<file path="src/rtl/elevator_scan_controller.sv">
// -----------------------------------------------------------------------------
// elevator_scan_controller
//
// Multi-floor elevator controller with SCAN scheduling.
// - Floor requests are latched into a pending bitmap.
// - The car keeps its current direction while requests remain ahead of it,
//   then reverses.
// - Each served floor gets a timed door-open dwell.
//
// Optional feature macro: ELEV_ESTOP_EN
//   When defined, an extra input 'estop' freezes the state machine and the
//   shared counter while high. Requests are still latched during the freeze.
//
// Ports:
//   clk           in   clock
//   rst_n         in   asynchronous active-low reset
//   estop         in   (ELEV_ESTOP_EN only) level-sensitive freeze
//   req_valid     in   single-cycle strobe, latches req_floor into pending
//   req_floor     in   requested floor [FLOOR_W]
//   current_floor out  registered car position [FLOOR_W]
//   pending       out  registered request bitmap [NUM_FLOORS]
//   moving        out  car is travelling (MOVE_UP or MOVE_DOWN)
//   dir_up        out  last/active travel direction, 1 = up
//   door_open     out  door dwell in progress
//   idle          out  in IDLE with nothing pending
//
// Handshake: req_valid has no ready. Every cycle with req_valid=1 is one
// request. It is accepted unconditionally, except in two cases where it is
// dropped:
//   - floor numbers >= NUM_FLOORS;
//   - a request for the current floor while the door is open, which extends
//     the dwell instead of being latched.
// -----------------------------------------------------------------------------
module elevator_scan_controller #(
   parameter int NUM_FLOORS   = 10,
   parameter int FLOOR_W      = 4,
   parameter int TICK_W       = 32,
   parameter int TRAVEL_TICKS = 10000000,
   parameter int DOOR_TICKS   = 20000000
) (
   input  logic                  clk,
   input  logic                  rst_n,
`ifdef ELEV_ESTOP_EN
   input  logic                  estop,
`endif
   input  logic                  req_valid,
   input  logic [FLOOR_W-1:0]    req_floor,
   output logic [FLOOR_W-1:0]    current_floor,
   output logic [NUM_FLOORS-1:0] pending,
   output logic                  moving,
   output logic                  dir_up,
   output logic                  door_open,
   output logic                  idle
);

   typedef enum logic [1:0] {
      ST_IDLE      = 2'd0,
      ST_MOVE_UP   = 2'd1,
      ST_MOVE_DOWN = 2'd2,
      ST_DOOR_OPEN = 2'd3
   } state_t;

   localparam logic [TICK_W-1:0] TRAVEL_LAST = TICK_W'(TRAVEL_TICKS - 1);
   localparam logic [TICK_W-1:0] DOOR_LAST   = TICK_W'(DOOR_TICKS - 1);

   // FSM state register; checkers can bind to this signal by name.
   state_t             state;
   logic [TICK_W-1:0]  count;

   // run=0 freezes state and counter. It is never 0 without the estop feature.
   logic run;
`ifdef ELEV_ESTOP_EN
   assign run = ~estop;
`else
   assign run = 1'b1;
`endif

   logic                  here;
   logic                  above;
   logic                  below;
   logic [NUM_FLOORS-1:0] set_mask;
   logic [NUM_FLOORS-1:0] cur_mask;
   logic [NUM_FLOORS-1:0] set_eff;
   logic [NUM_FLOORS-1:0] clr_mask;
   logic [NUM_FLOORS-1:0] pending_next;
   logic                  door_hit;

   // Scan the registered bitmap against the car position. The request decode
   // compares against each legal floor number, so out-of-range floors never
   // match any bit.
   always_comb begin
      here     = 1'b0;
      above    = 1'b0;
      below    = 1'b0;
      set_mask = '0;
      cur_mask = '0;
      for (int f = 0; f < NUM_FLOORS; f++) begin
         if (pending[f]) begin
            if (FLOOR_W'(f) > current_floor) above = 1'b1;
            if (FLOOR_W'(f) < current_floor) below = 1'b1;
            if (FLOOR_W'(f) == current_floor) here = 1'b1;
         end
         if (req_valid && (req_floor == FLOOR_W'(f))) set_mask[f] = 1'b1;
         if (current_floor == FLOOR_W'(f)) cur_mask[f] = 1'b1;
      end
   end

   // A repeat request for the floor whose door is open restarts the dwell.
   // It is never latched, so the floor is not served a second time.
   assign door_hit = req_valid && (state == ST_DOOR_OPEN) &&
                     (req_floor == current_floor);
   assign set_eff  = (state == ST_DOOR_OPEN) ? (set_mask & ~cur_mask) : set_mask;
   assign clr_mask = ((state == ST_IDLE) && run && here) ? cur_mask : '0;
   // The clear is applied after the set, so the clear wins on the same bit.
   assign pending_next = (pending | set_eff) & ~clr_mask;

   always_ff @(posedge clk or negedge rst_n) begin
      if (!rst_n) begin
         state         <= ST_IDLE;
         count         <= '0;
         current_floor <= '0;
         pending       <= '0;
         dir_up        <= 1'b1;
      end else begin
         pending <= pending_next;
         if (run) begin
            case (state)
               ST_IDLE: begin
                  count <= '0;
                  if (here) begin
                     state <= ST_DOOR_OPEN;
                  end else if (dir_up && above) begin
                     state <= ST_MOVE_UP;
                  end else if (!dir_up && below) begin
                     state <= ST_MOVE_DOWN;
                  end else if (above) begin
                     state  <= ST_MOVE_UP;
                     dir_up <= 1'b1;
                  end else if (below) begin
                     state  <= ST_MOVE_DOWN;
                     dir_up <= 1'b0;
                  end
               end
               ST_MOVE_UP: begin
                  // Returning to IDLE at every floor gives one decision cycle
                  // per floor, which is where a stop can be taken.
                  if (count == TRAVEL_LAST) begin
                     current_floor <= current_floor + FLOOR_W'(1);
                     count         <= '0;
                     state         <= ST_IDLE;
                  end else begin
                     count <= count + TICK_W'(1);
                  end
               end
               ST_MOVE_DOWN: begin
                  if (count == TRAVEL_LAST) begin
                     current_floor <= current_floor - FLOOR_W'(1);
                     count         <= '0;
                     state         <= ST_IDLE;
                  end else begin
                     count <= count + TICK_W'(1);
                  end
               end
               ST_DOOR_OPEN: begin
                  if (door_hit) begin
                     count <= '0;
                  end else if (count == DOOR_LAST) begin
                     count <= '0;
                     state <= ST_IDLE;
                  end else begin
                     count <= count + TICK_W'(1);
                  end
               end
               default: begin
                  state <= ST_IDLE;
                  count <= '0;
               end
            endcase
         end
      end
   end

   // Status flags are decoded purely from registers.
   assign moving    = (state == ST_MOVE_UP) || (state == ST_MOVE_DOWN);
   assign door_open = (state == ST_DOOR_OPEN);
   assign idle      = (state == ST_IDLE) && (pending == '0);

endmodule

</file>
<file path="config.mk">
export PLATFORM = ihp-sg13g2
export DESIGN_NAME = elevator_scan_controller
export DESIGN_NICKNAME = d
export VERILOG_FILES = /design/src/rtl/elevator_scan_controller.sv
export SDC_FILE = /design/constraint.sdc
export NUM_CORES = 1
export LEC_CHECK = 0
export ABC_AREA = 1
export BUFFER_PORTS_ARGS = -buffer_cell sg13g2_buf_4
export CAP_MARGIN = 20
export CORE_ASPECT_RATIO = 0.5
export CORE_MARGIN = 20
export CORE_UTILIZATION = 40
export CTS_CLUSTER_DIAMETER = 200
export CTS_CLUSTER_SIZE = 5
export DETAILED_ROUTE_END_ITERATION = 10
export GPL_ROUTABILITY_DRIVEN = 0
export GPL_TIMING_DRIVEN = 1
export PLACE_DENSITY = 0.6
export SLEW_MARGIN = 5
export SYNTH_ARGS = -nofsm -noshare
export SYNTH_HDL_FRONTEND = slang
export SYNTH_SLANG_ARGS = --single-unit
</file>
<file path="constraint.sdc">
create_clock -name clk -period 4.9 [get_ports clk]
set_input_delay 0.98 -clock clk [delete_from_list [all_inputs] [get_ports clk]]
set_output_delay 0.98 -clock clk [all_outputs]
set_load 0.01 [all_outputs]
</file>
==> results of run 1 <==
[power breakdown]
group	total (mW)	internal (mW)	switching, mW
Clock	0.244	0.139	0.104
Combinational	0.190	0.0690	0.121
Sequential	0.590	0.571	0.0192
[per-layer routing]
layer	GRT usage	vias to the layer above	wire, um	share of wire
Metal1	-	1445	-	-
Metal2	0.145	1279	5290	0.51
Metal3	0.0944	65	4810	0.46
Metal4	0.000760	0	339	0.032
Metal5	0	-	0	0
[per-stage QoR]
step / util / hold slack (ns)
2_1_floorplan: - / 0.259
3_3_place_gp: 0.464 / 0.270
3_5_place_dp: 0.464 / 0.281
4_1_cts: 0.484 / 0.298
5_1_grt: 0.484 / 0.304
6_report: 0.484 / 0.293
[flip-flops by register name, summed over array words and instances, names as in the netlist]
signal / cells
state: 2
current_floor: 4
count: 32
dir_up: 1
pending: 10
[worst reg2reg max path: cells and delay by family, from the launching register on]
family	cells	stage delay, ns
AND/OR/NAND/NOR	12	1.93
flip-flops	1	0.24
buffers and inverters	1	0.04
[synth_stat cells]
| cell type | number | area (sq um) |
|---|---|---|
| xnor2_1 | 4 | 58.1 |
| dfrbpq_1 | 49 | 2400 |
| nand4_1 | 13 | 142 |
| a221oi_1 | 1 | 14.5 |
| nor4_1 | 7 | 76.2 |
| xor2_1 | 1 | 14.5 |
| nand3b_1 | 2 | 25.4 |
| and3_1 | 2 | 25.4 |
| a21oi_1 | 25 | 227 |
| nor3_1 | 36 | 327 |
| nor3_2 | 5 | 81.6 |
| a22oi_1 | 10 | 108 |
| o21ai_1 | 25 | 227 |
| nand2b_1 | 4 | 36.3 |
| nor2b_1 | 5 | 45.4 |
| inv_8 | 1 | 18.1 |
| nor2_1 | 71 | 515 |
| nand3_1 | 8 | 72.6 |
| nor2_2 | 1 | 10.9 |
| nand2_2 | 2 | 21.8 |
| inv_1 | 74 | 403 |
| and2_1 | 4 | 36.3 |
| buf_1 | 5 | 36.3 |
| nand2_1 | 47 | 341 |
[cell type report]
cell class                 count  area [sq um]
inverter                      75           421
sequential                    49          2400
clock inverter                 7          38.1
clock buffer                   9           212
timing repair buffer          37           443
multi-input combinational    273          2410
fill                         745          6310
[path summary, 6_finish.rpt]
| check | to | cells past startpoint | startpoint | slack, ns |
|---|---|---|---|---|
| worst max register to register | count[28]$_DFF_PN0_ | 13 | count[2]$_DFF_PN0_ | 2.57 |
| max in group asynchronous | count[4]$_DFF_PN0_ | 4 | rst_n | 3.12 |
| worst min-delay path | count[30]$_DFF_PN0_ | 2 | count[30]$_DFF_PN0_ | 0.29 |
| worst min register to register | count[30]$_DFF_PN0_ | 2 | count[30]$_DFF_PN0_ | 0.29 |
| worst max-delay path | idle | 10 | current_floor[3]$_DFFE_PN0P_ | 2.24 |
| min in group asynchronous | pending[0]$_DFF_PN0_ | 1 | rst_n | 1.01 |
[cells by family (layout without fill, tap and decap cells)]
logic type | count (synthesis) | in the layout | synth area share
flip-flops | 49 | 49 | 0.456
AND/OR/NAND/NOR | 207 | 207 | 0.334
buffers and inverters | 80 | 128 | 0.0869
XOR/XNOR | 5 | 5 | 0.0138
AO/OA/AOI/OAI | 61 | 61 | 0.110
==> metrics.txt, run 1 <==
Worst Max-Slew Pin Slew=0.291 ns; average size of a mapped cell=13.1 sq um; Post-DP HPWL=8.28 mm; Worst Clk Skew=0.00466 ns; Avg Vias per Cell=6.20; CTS tree=done; post-cts sizing count=0; distinct cell type count after synthesis=24; WP data required=3.92 ns; dpl cell area=around 5700 sq um; initial antenna violation count=0; gr ovfl total=0; Final Hold Violating Endpoints=0; antenna viol nets, final=0; Worst setup EP type=output pin; critical path fanouts, max=8; Crit path buffers/inverters=4; initial core utilization=0.430; n_diodes=0; kind of critical path=register to output pin; first-pass GRT wire length=16.8 mm; CP Launch Type=register; Iteration-0 DRC Markers=between 150 and 200; clock latency on the worst-skew pair=0.18 ns; largest net degree at the start of global routing=9; Tap Cells=0; max cap viols=0; final-stage net count=between 400 and 500; Clock Tree Buf Depth=2; Pleak=418 nW; die area=24500 sq um; CP max-delay cell=dfrbpq_1; post-route setup TNS=0 ns; Slew headroom=0.884; Design Area, Final=5920 sq um; Mapped Area=5260 sq um; critical path cell sequence=inv_1 -> nor3_1 -> inv_1 -> nor2_1 -> nor2_1 -> inv_1 -> nor2_1 -> nor4_1 -> and3_1 -> buf_4; Final setup viols=0; Tcrit/Tclk final=0.542; fmax=376 MHz; overall power=1.02 mW; DR vias=~2800; outcome=finished, final reports clean; vias in the first global route=2792; PwrDens=~170 nW/um^2; maximum vdd ir drop=1.30 mV; final WL=10.4 mm; Root Driver=buf_8; TritonCTS Sinks=49; delay-heaviest family, CP=simple AND/OR/NAND/NOR gates; Worst Path Arrival=1.68 ns; Final Non-Filler Cells=450; max-fanout violation count=0; I/O pins=25; unrepaired setup endpoints after global routing=false; HP Class=register to register; Seq cells post-synth=between 40 and 50; Post-CTS Hold Fix Bufs=0; Placed Cells=434; dpl ws=about 2.5 ns; Die Ht=121 um; commonest non-fill, non-tap cell in the layout=inv_1; register area share after synthesis=0.456; drt pass-1 iters=4; # rows=20; Max Slew Vio Count=0; most frequent cells in the layout=81 x inv_1, 71 x nor2_1, 49 x dfrbpq_1, 47 x nand2_1, 36 x nor3_1; drt drc=0; gr usage total=0.0582; Routed WL per cell=23.2 um; Die W=between 200 and 250 um; Reg clk slew, reported paths=around 0.030 ns; crit-path max cell delay=0.30 ns; Synth warnings=1; Post-Synthesis Cells=approximately 400; smallest setup slack after layout=2.24 ns; syn nets=409; Tmin final=2.66 ns; CTS buffer count=9; core area=12200 sq um; H-Tree Depth=3; buffers added on ports=24; share of cells above drive strength 1=0.0933; Area growth syn-to-layout=12.5%; Post-CTS Setup Bufs=0
No activity file was read; power rests on OpenSTA's default activity.
==> run 2: changes to the inputs <==
- clock period: 4.9 -> 2.5 ns (I/O delays scaled with it)
==> metrics.txt, run 2 (synthesized netlist as in run 1, its figures left out) <==
Worst setup EP type=register (was output pin); drt drc=0 (unchanged); Reg clk slew, reported paths=0.03 ns (about the same); sw power=0.484 mW (was 0.244 mW); Worst Clk Skew=0.00302 ns (was 0.00466 ns); post-route setup TNS=0 ns (unchanged); Worst Path Arrival=2.31 ns (was 1.68 ns); crit path to=count[31]$_DFF_PN0_ (was idle); first-pass GRT wire length=17.0 mm (was 16.8 mm); clock latency on the worst-skew pair=0.18 ns (about the same); largest net degree at the start of global routing=9 (unchanged); top flop regs=count (32), pending (10), current_floor (4) (unchanged); FILL cells=765 (was 745); Max Slew Vio Count=0 (unchanged); CTS buffer count=9 (unchanged); Die Ht=121 um (unchanged); Routed WL per cell=22.9 um (was 23.2 um); Iteration-0 DRC Markers=104 (was 171); PwrDens=338 nW/um^2 (was 173 nW/um^2); delay-heaviest family, CP=simple AND/OR/NAND/NOR gates (unchanged); initial core utilization=0.430 (unchanged); # rows=20 (unchanged); Net Sw Frac=0.241 (was 0.239); largest register by flop count=count (unchanged); outcome=finished, final reports clean (unchanged); dpl ws=0.169 ns (was 2.46 ns); Die W=202 um (unchanged); Pleak=408 nW (was 418 nW); Crit path buffers/inverters=3 (was 4); WP depth=15 (was 10); final-stage net count=454 (was 452); critical path fanouts, max=7 (was 8); commonest non-fill, non-tap cell in the layout=inv_1 (unchanged); final WL=10.4 mm (about the same); Crit path top cell by count=nor3_2; smallest setup slack after layout=0.241 ns (was 2.24 ns); Final Non-Filler Cells=452 (was 450); most frequent cells in the layout=81 x inv_1, 71 x nor2_1, 49 x dfrbpq_1, 47 x nand2_1, 36 x nor3_1 (unchanged); Largest register FFs=32 (unchanged); Post-DP HPWL=8.12 mm (was 8.28 mm); WHS=0.283 ns (was 0.293 ns); I/O pins=25 (unchanged); RR Endpoint=count[31]$_DFF_PN0_ (was count[28]$_DFF_PN0_); fmax=443 MHz; RR Startpoint=count[2]$_DFF_PN0_ (unchanged); sequential power share=0.575 (was 0.576); r2r setup slk=0.24 ns (was 2.57 ns); Clock power frac=0.239 (was 0.238); Area growth syn-to-layout=13.2% (was 12.5%); n_diodes=0 (unchanged); Avg Vias per Cell=6.08 (was 6.20); Root Driver=buf_8 (unchanged); overall power=2.01 mW (was 1.02 mW); CTS tree=done (unchanged); post-cts sizing count=0 (unchanged); critical path cell sequence=inv_8 -> nor3_2 -> nand4_1 -> buf_4 -> nor3_2 -> nand4_1 -> nor3_2 -> nand3_1 -> nor3_2 -> nand3_1 -> nor3_2 -> buf_8 -> nand2_2 -> nand2_1 -> nor2b_1 (was inv_1 -> nor3_1 -> inv_1 -> nor2_1 -> nor2_1 -> inv_1 -> nor2_1 -> nor4_1 -> and3_1 -> buf_4); initial antenna violation count=0 (unchanged); unrepaired setup endpoints after global routing=false (unchanged); Tcrit/Tclk final=0.904; Worst Max-Slew Pin Slew=0.329 ns (was 0.291 ns); gr ovfl total=0 (unchanged); TritonCTS Sinks=49 (unchanged); HP Class=register to register (unchanged); antenna viol nets, final=0 (unchanged); Slew headroom=0.869 (was 0.884); maximum vdd ir drop=2.93 mV (was 1.30 mV); drt pass-1 iters=4 (unchanged); Placed Cells=434 (unchanged); core area=12200 sq um (unchanged); Internal Power=1.53 mW (was 0.779 mW); Final setup viols=0 (unchanged); crit-path max cell delay=0.24 ns (was 0.30 ns); worst setup path start=count[2]$_DFF_PN0_ (was current_floor[3]$_DFFE_PN0P_); die area=24500 sq um (unchanged); WP data required=2.55 ns (was 3.92 ns); share of cells above drive strength 1=0.0973 (was 0.0933); DR vias=2746 (was 2789); fin util=0.487 (was 0.484); R2R cell count=15 (was 13); Design Area, Final=5960 sq um (was 5920 sq um); kind of critical path=register to register (was register to output pin); Tap Cells=0 (unchanged); CP Launch Type=register (unchanged); gr usage total=0.0586 (was 0.0582); Tmin final=2.26 ns; vias in the first global route=2842 (was 2792); H-Tree Depth=3 (unchanged); Final Hold Violating Endpoints=0 (unchanged); CP max-delay cell=dfrbpq_1 (unchanged); max-fanout violation count=0 (unchanged); max cap viols=0 (unchanged); Clock Tree Buf Depth=2 (unchanged); Combinational Power Share=0.186 (about the same); dpl cell area=5670 sq um (unchanged); buffers added on ports=24 (unchanged)
[run 2: changes by cell type in the layout (fill, tap and decap cells not counted)]
cell | before | now
buf_4 | 24 | 25
buf_8 | 9 | 10
[run 2: final cells by class]
class,instances,area (sq um),share of cell area
multi-input cells,273,2410,0.404
inverters,75,421,0.0706
clock buffers,9,212,0.0356
repair buffers,39,481,0.0807
flip-flops and latches,49,2400,0.403
clock inverters,7,38.1,0.00639
[run 2: power groups by stage]
| stage | combinational (mW) | clock, mW | sequential [mW] |
|---|---|---|---|
| after floorplan | 0.236 | 0 | 1.16 |
| after global placement | 0.368 | 0 | 1.16 |
| after detailed placement | 0.377 | 0 | 1.17 |
| after CTS | 0.378 | 0.491 | 1.16 |
| after global routing | 0.424 | 0.522 | 1.16 |
| final | 0.375 | 0.481 | 1.16 |
[run 2: metal layers]
metal | share of wire | wire length, um | vias up | global-route usage
Metal3 | 0.46 | 4750 | 45 | 0.0950
Metal2 | 0.52 | 5420 | 1248 | 0.147
Metal4 | 0.018 | 191 | 0 | 0
Metal5 | 0 | 0 | - | 0
Metal1 | - | - | 1453 | -
[run 2: worst min-delay path by stage]
stage / cells after the start / end / from
2_1_floorplan: 1 / count[0]$_DFF_PN0_ / count[0]$_DFF_PN0_
3_3_place_gp: 1 / count[0]$_DFF_PN0_ / count[0]$_DFF_PN0_
3_5_place_dp: 1 / count[0]$_DFF_PN0_ / count[0]$_DFF_PN0_
4_1_cts: 1 / count[0]$_DFF_PN0_ / count[0]$_DFF_PN0_
5_1_grt: 1 / count[0]$_DFF_PN0_ / count[0]$_DFF_PN0_
6_report: 1 / count[0]$_DFF_PN0_ / count[0]$_DFF_PN0_
[run 2: what timing repair did]
item / 4_1_cts / 5_1_grt
endpoints found under the setup margin: 0 / 4
hold buffers: 0 / 0
setup buffers: 0 / 2
==> run 3: changes to the inputs <==
- ABC_AREA: 1 -> not set
- BUFFER_PORTS_ARGS: -buffer_cell sg13g2_buf_4 -> not set
- DONT_BUFFER_PORTS: not set -> 1
- PLACE_DENSITY: 0.6 -> 0.58
==> metrics.txt, run 3 <==
distinct cell type count after synthesis=29 (was 24); PwrDens=336 nW/um^2 (was 338 nW/um^2); WP data required=2.00 ns (was 2.55 ns); Tmin final=1.97 ns (was 2.26 ns); fmax=509 MHz (was 443 MHz); gr ovfl total=0 (unchanged); outcome=finished, final reports clean (unchanged); area fraction of the dominant cell type after synthesis=0.438 (was 0.456); worst setup path start=current_floor[1]$_DFFE_PN0P_ (was count[2]$_DFF_PN0_); DR vias=2582 (was 2746); final WL=10.3 mm (was 10.4 mm); Largest register FFs=32 (unchanged); CTS tree=done (unchanged); Routed WL per cell=26.3 um (was 22.9 um); Final setup viols=0 (unchanged); kind of critical path=register to output pin (was register to register); HP Class=register to register (unchanged); Worst Max-Slew Pin Slew=0.455 ns (was 0.329 ns); Synth warnings=1 (unchanged); most numerous cell in the Yosys netlist=nor2_1 (was inv_1); commonest non-fill, non-tap cell in the layout=nor2_1 (was inv_1); Worst Path Arrival=1.47 ns (was 2.31 ns); Slew headroom=0.819 (was 0.869); Die W=206 um (was 202 um); Max Slew Vio Count=0 (unchanged); Routed Metal4 length=343 um (was 191 um); initial core utilization=0.418 (was 0.430); R2R cell count=9 (was 15); Post-CTS Setup Bufs=0 (unchanged); drt drc=0 (unchanged); Pleak=483 nW (was 408 nW); share of cells above drive strength 1=0.0282 (was 0.0973); most frequent cells in the layout=63 x nor2_1, 49 x dfrbpq_1, 34 x nand2_1, 27 x a21oi_1, 23 x inv_1 (was 81 x inv_1, 71 x nor2_1, 49 x dfrbpq_1, 47 x nand2_1, 36 x nor3_1); HP Start=count[31]$_DFF_PN0_ (was count[0]$_DFF_PN0_); I/O pins=25 (unchanged); r2r setup slk=0.79 ns (was 0.24 ns); first-pass GRT wire length=16.6 mm (was 17.0 mm); clock latency on the worst-skew pair=0.18 ns (about the same); maximum vdd ir drop=6.09 mV (was 2.93 mV); commonest cells in the netlist=63 x nor2_1, 49 x dfrbpq_1, 34 x nand2_1, 27 x a21oi_1, 19 x xor2_1 (was 74 x inv_1, 71 x nor2_1, 49 x dfrbpq_1, 47 x nand2_1, 36 x nor3_1); n_diodes=0 (unchanged); gr usage total=0.0555 (was 0.0586); final-stage net count=392 (was 454); most area-consuming cells after synthesis=dfrbpq_1 44%, nor2_1 8.3%, xor2_1 5.0% (was dfrbpq_1 46%, nor2_1 9.8%, inv_1 7.7%); antenna viol nets, final=0 (unchanged); Final Hold Violating Endpoints=0 (unchanged); post-route setup TNS=0 ns (unchanged); core area=13100 sq um (was 12200 sq um); Tcrit/Tclk final=0.787 (was 0.904); Post-CTS Hold Fix Bufs=0 (unchanged); Mapped Area=5480 sq um (was 5260 sq um); Seq cells post-synth=49 (unchanged); syn nets=379 (was 409); CP Launch Type=register (unchanged); Post-synth top flop=dfrbpq_1 (unchanged); Post-DP HPWL=7.59 mm (was 8.12 mm); max cap viols=0 (unchanged); buffers added on ports=0 (was 24); Tap Cells=0 (unchanged); Worst setup EP type=output pin (was register); Avg Vias per Cell=6.62 (was 6.08); die area=25200 sq um (was 24500 sq um); Reg clk slew, reported paths=0.03 ns (about the same); Placed Cells=374 (was 434); initial antenna violation count=0 (unchanged); crit path to=idle (was count[31]$_DFF_PN0_); largest net degree at the start of global routing=50 (was 9); CTS buffer count=9 (unchanged); Final Non-Filler Cells=390 (was 452); wire length on Metal3=4.68 mm (was 4.75 mm); average size of a mapped cell=14.7 sq um (was 13.1 sq um); top flop regs=count (32), pending (10), current_floor (4) (unchanged); Clock Tree Buf Depth=2 (unchanged); register area share after synthesis=0.438 (was 0.456); TritonCTS Sinks=49 (unchanged); critical path fanouts, max=8 (was 7); post-cts sizing count=0 (unchanged); max-fanout violation count=0 (unchanged); unrepaired setup endpoints after global routing=false (unchanged); post-synth top area cell=dfrbpq_1 (unchanged); Root Driver=buf_8 (unchanged); RR Startpoint=current_floor[3]$_DFFE_PN0P_ (was count[2]$_DFF_PN0_); drt pass-1 iters=4 (unchanged); Iteration-0 DRC Markers=114 (was 104); vias in the first global route=2686 (was 2842); largest register by flop count=count (unchanged); RR Endpoint=count[5]$_DFF_PN0_ (was count[31]$_DFF_PN0_); Area growth syn-to-layout=4.73% (was 13.2%); FILL cells=799 (was 765); WL Metal2=5.25 mm (was 5.42 mm); H-Tree Depth=3 (unchanged); Post-Synthesis Cells=372 (was 402); # rows=21 (was 20); Die Ht=123 um (was 121 um); Worst Clk Skew=0.00408 ns (was 0.00302 ns)
[run 3: changes by cell type after synthesis, sizes merged, moves of 10 or more]
cell / before / now
xnor2: 4 / 18
nand3: 8 / 18
xor2: 1 / 19
nand2: 49 / 34
inv: 75 / 16
nor3: 41 / 7
[run 3: critical path: stages, from the launching register on]
cell and delay (ns):
dfrbpq_1 0.23, buf_1 0.18, and2_1 0.16, a221oi_1 0.18
and4_1 0.21, nand2_1 0.12, nor3_1 0.21
[run 3: power breakdown]
part / switching, mW / internal (mW)
combinational: 0.0575 / 0.0746
clock: 0.213 / 0.274
sequential: 0.103 / 1.21
[run 3: cells by family (layout without fill, tap and decap cells)]
logic type,Yosys count,after routing,share of synthesized area
xor gates and xnor gates,37,37,0.0980
buffers and inverters,25,43,0.0288
AOI/OAI and AO/OA,61,61,0.109
and+or+nand+nor,199,199,0.323
muxes,1,1,0.00331
DFF,49,49,0.438
[run 3: final cells by class]
cell class                      count  area, sq um  share of cell area
Multi-Input combinational cell    298         2920               0.509
Sequential cell                    49         2400               0.418
Clock inverter                      7         38.1             0.00664
Timing Repair Buffer               11         79.8              0.0139
Inverter                           16         87.1              0.0152
Clock buffer                        9          212              0.0370
[run 3: how the worst min path moves through the flow]
stage                          end  depth (start not counted)  slack [ns]
5_1_grt        count[31]$_DFF_PN0_                          2        0.34
2_1_floorplan  count[31]$_DFF_PN0_                          2        0.29
3_5_place_dp   count[31]$_DFF_PN0_                          2        0.31
6_report       count[31]$_DFF_PN0_                          2        0.32
3_3_place_gp   count[31]$_DFF_PN0_                          2        0.31
4_1_cts        count[31]$_DFF_PN0_                          2        0.32
[run 3: metrics by stage]
| stage | worst slack, ns | power, mW | util | instance area (sq um) | hold WS, ns |
|---|---|---|---|---|---|
| floorplan | 0.917 | 1.40 | - | 5480 | 0.290 |
| global placement | 0.740 | 1.44 | 0.419 | 5490 | 0.306 |
| detailed placement | 0.702 | 1.45 | 0.419 | 5490 | 0.312 |
| CTS | 0.490 | 1.94 | 0.438 | 5740 | 0.321 |
| global route | 0.389 | 2.00 | 0.438 | 5740 | 0.343 |
| finish | 0.534 | 1.93 | 0.438 | 5740 | 0.318 |
[run 3: layer usage]
| metal | GRT usage | part of all wire |
|---|---|---|
| Metal5 | 0 | 0 |
| Metal4 | 0.00175 | 0.033 |
| Metal3 | 0.0905 | 0.46 |
| Metal2 | 0.135 | 0.51 |
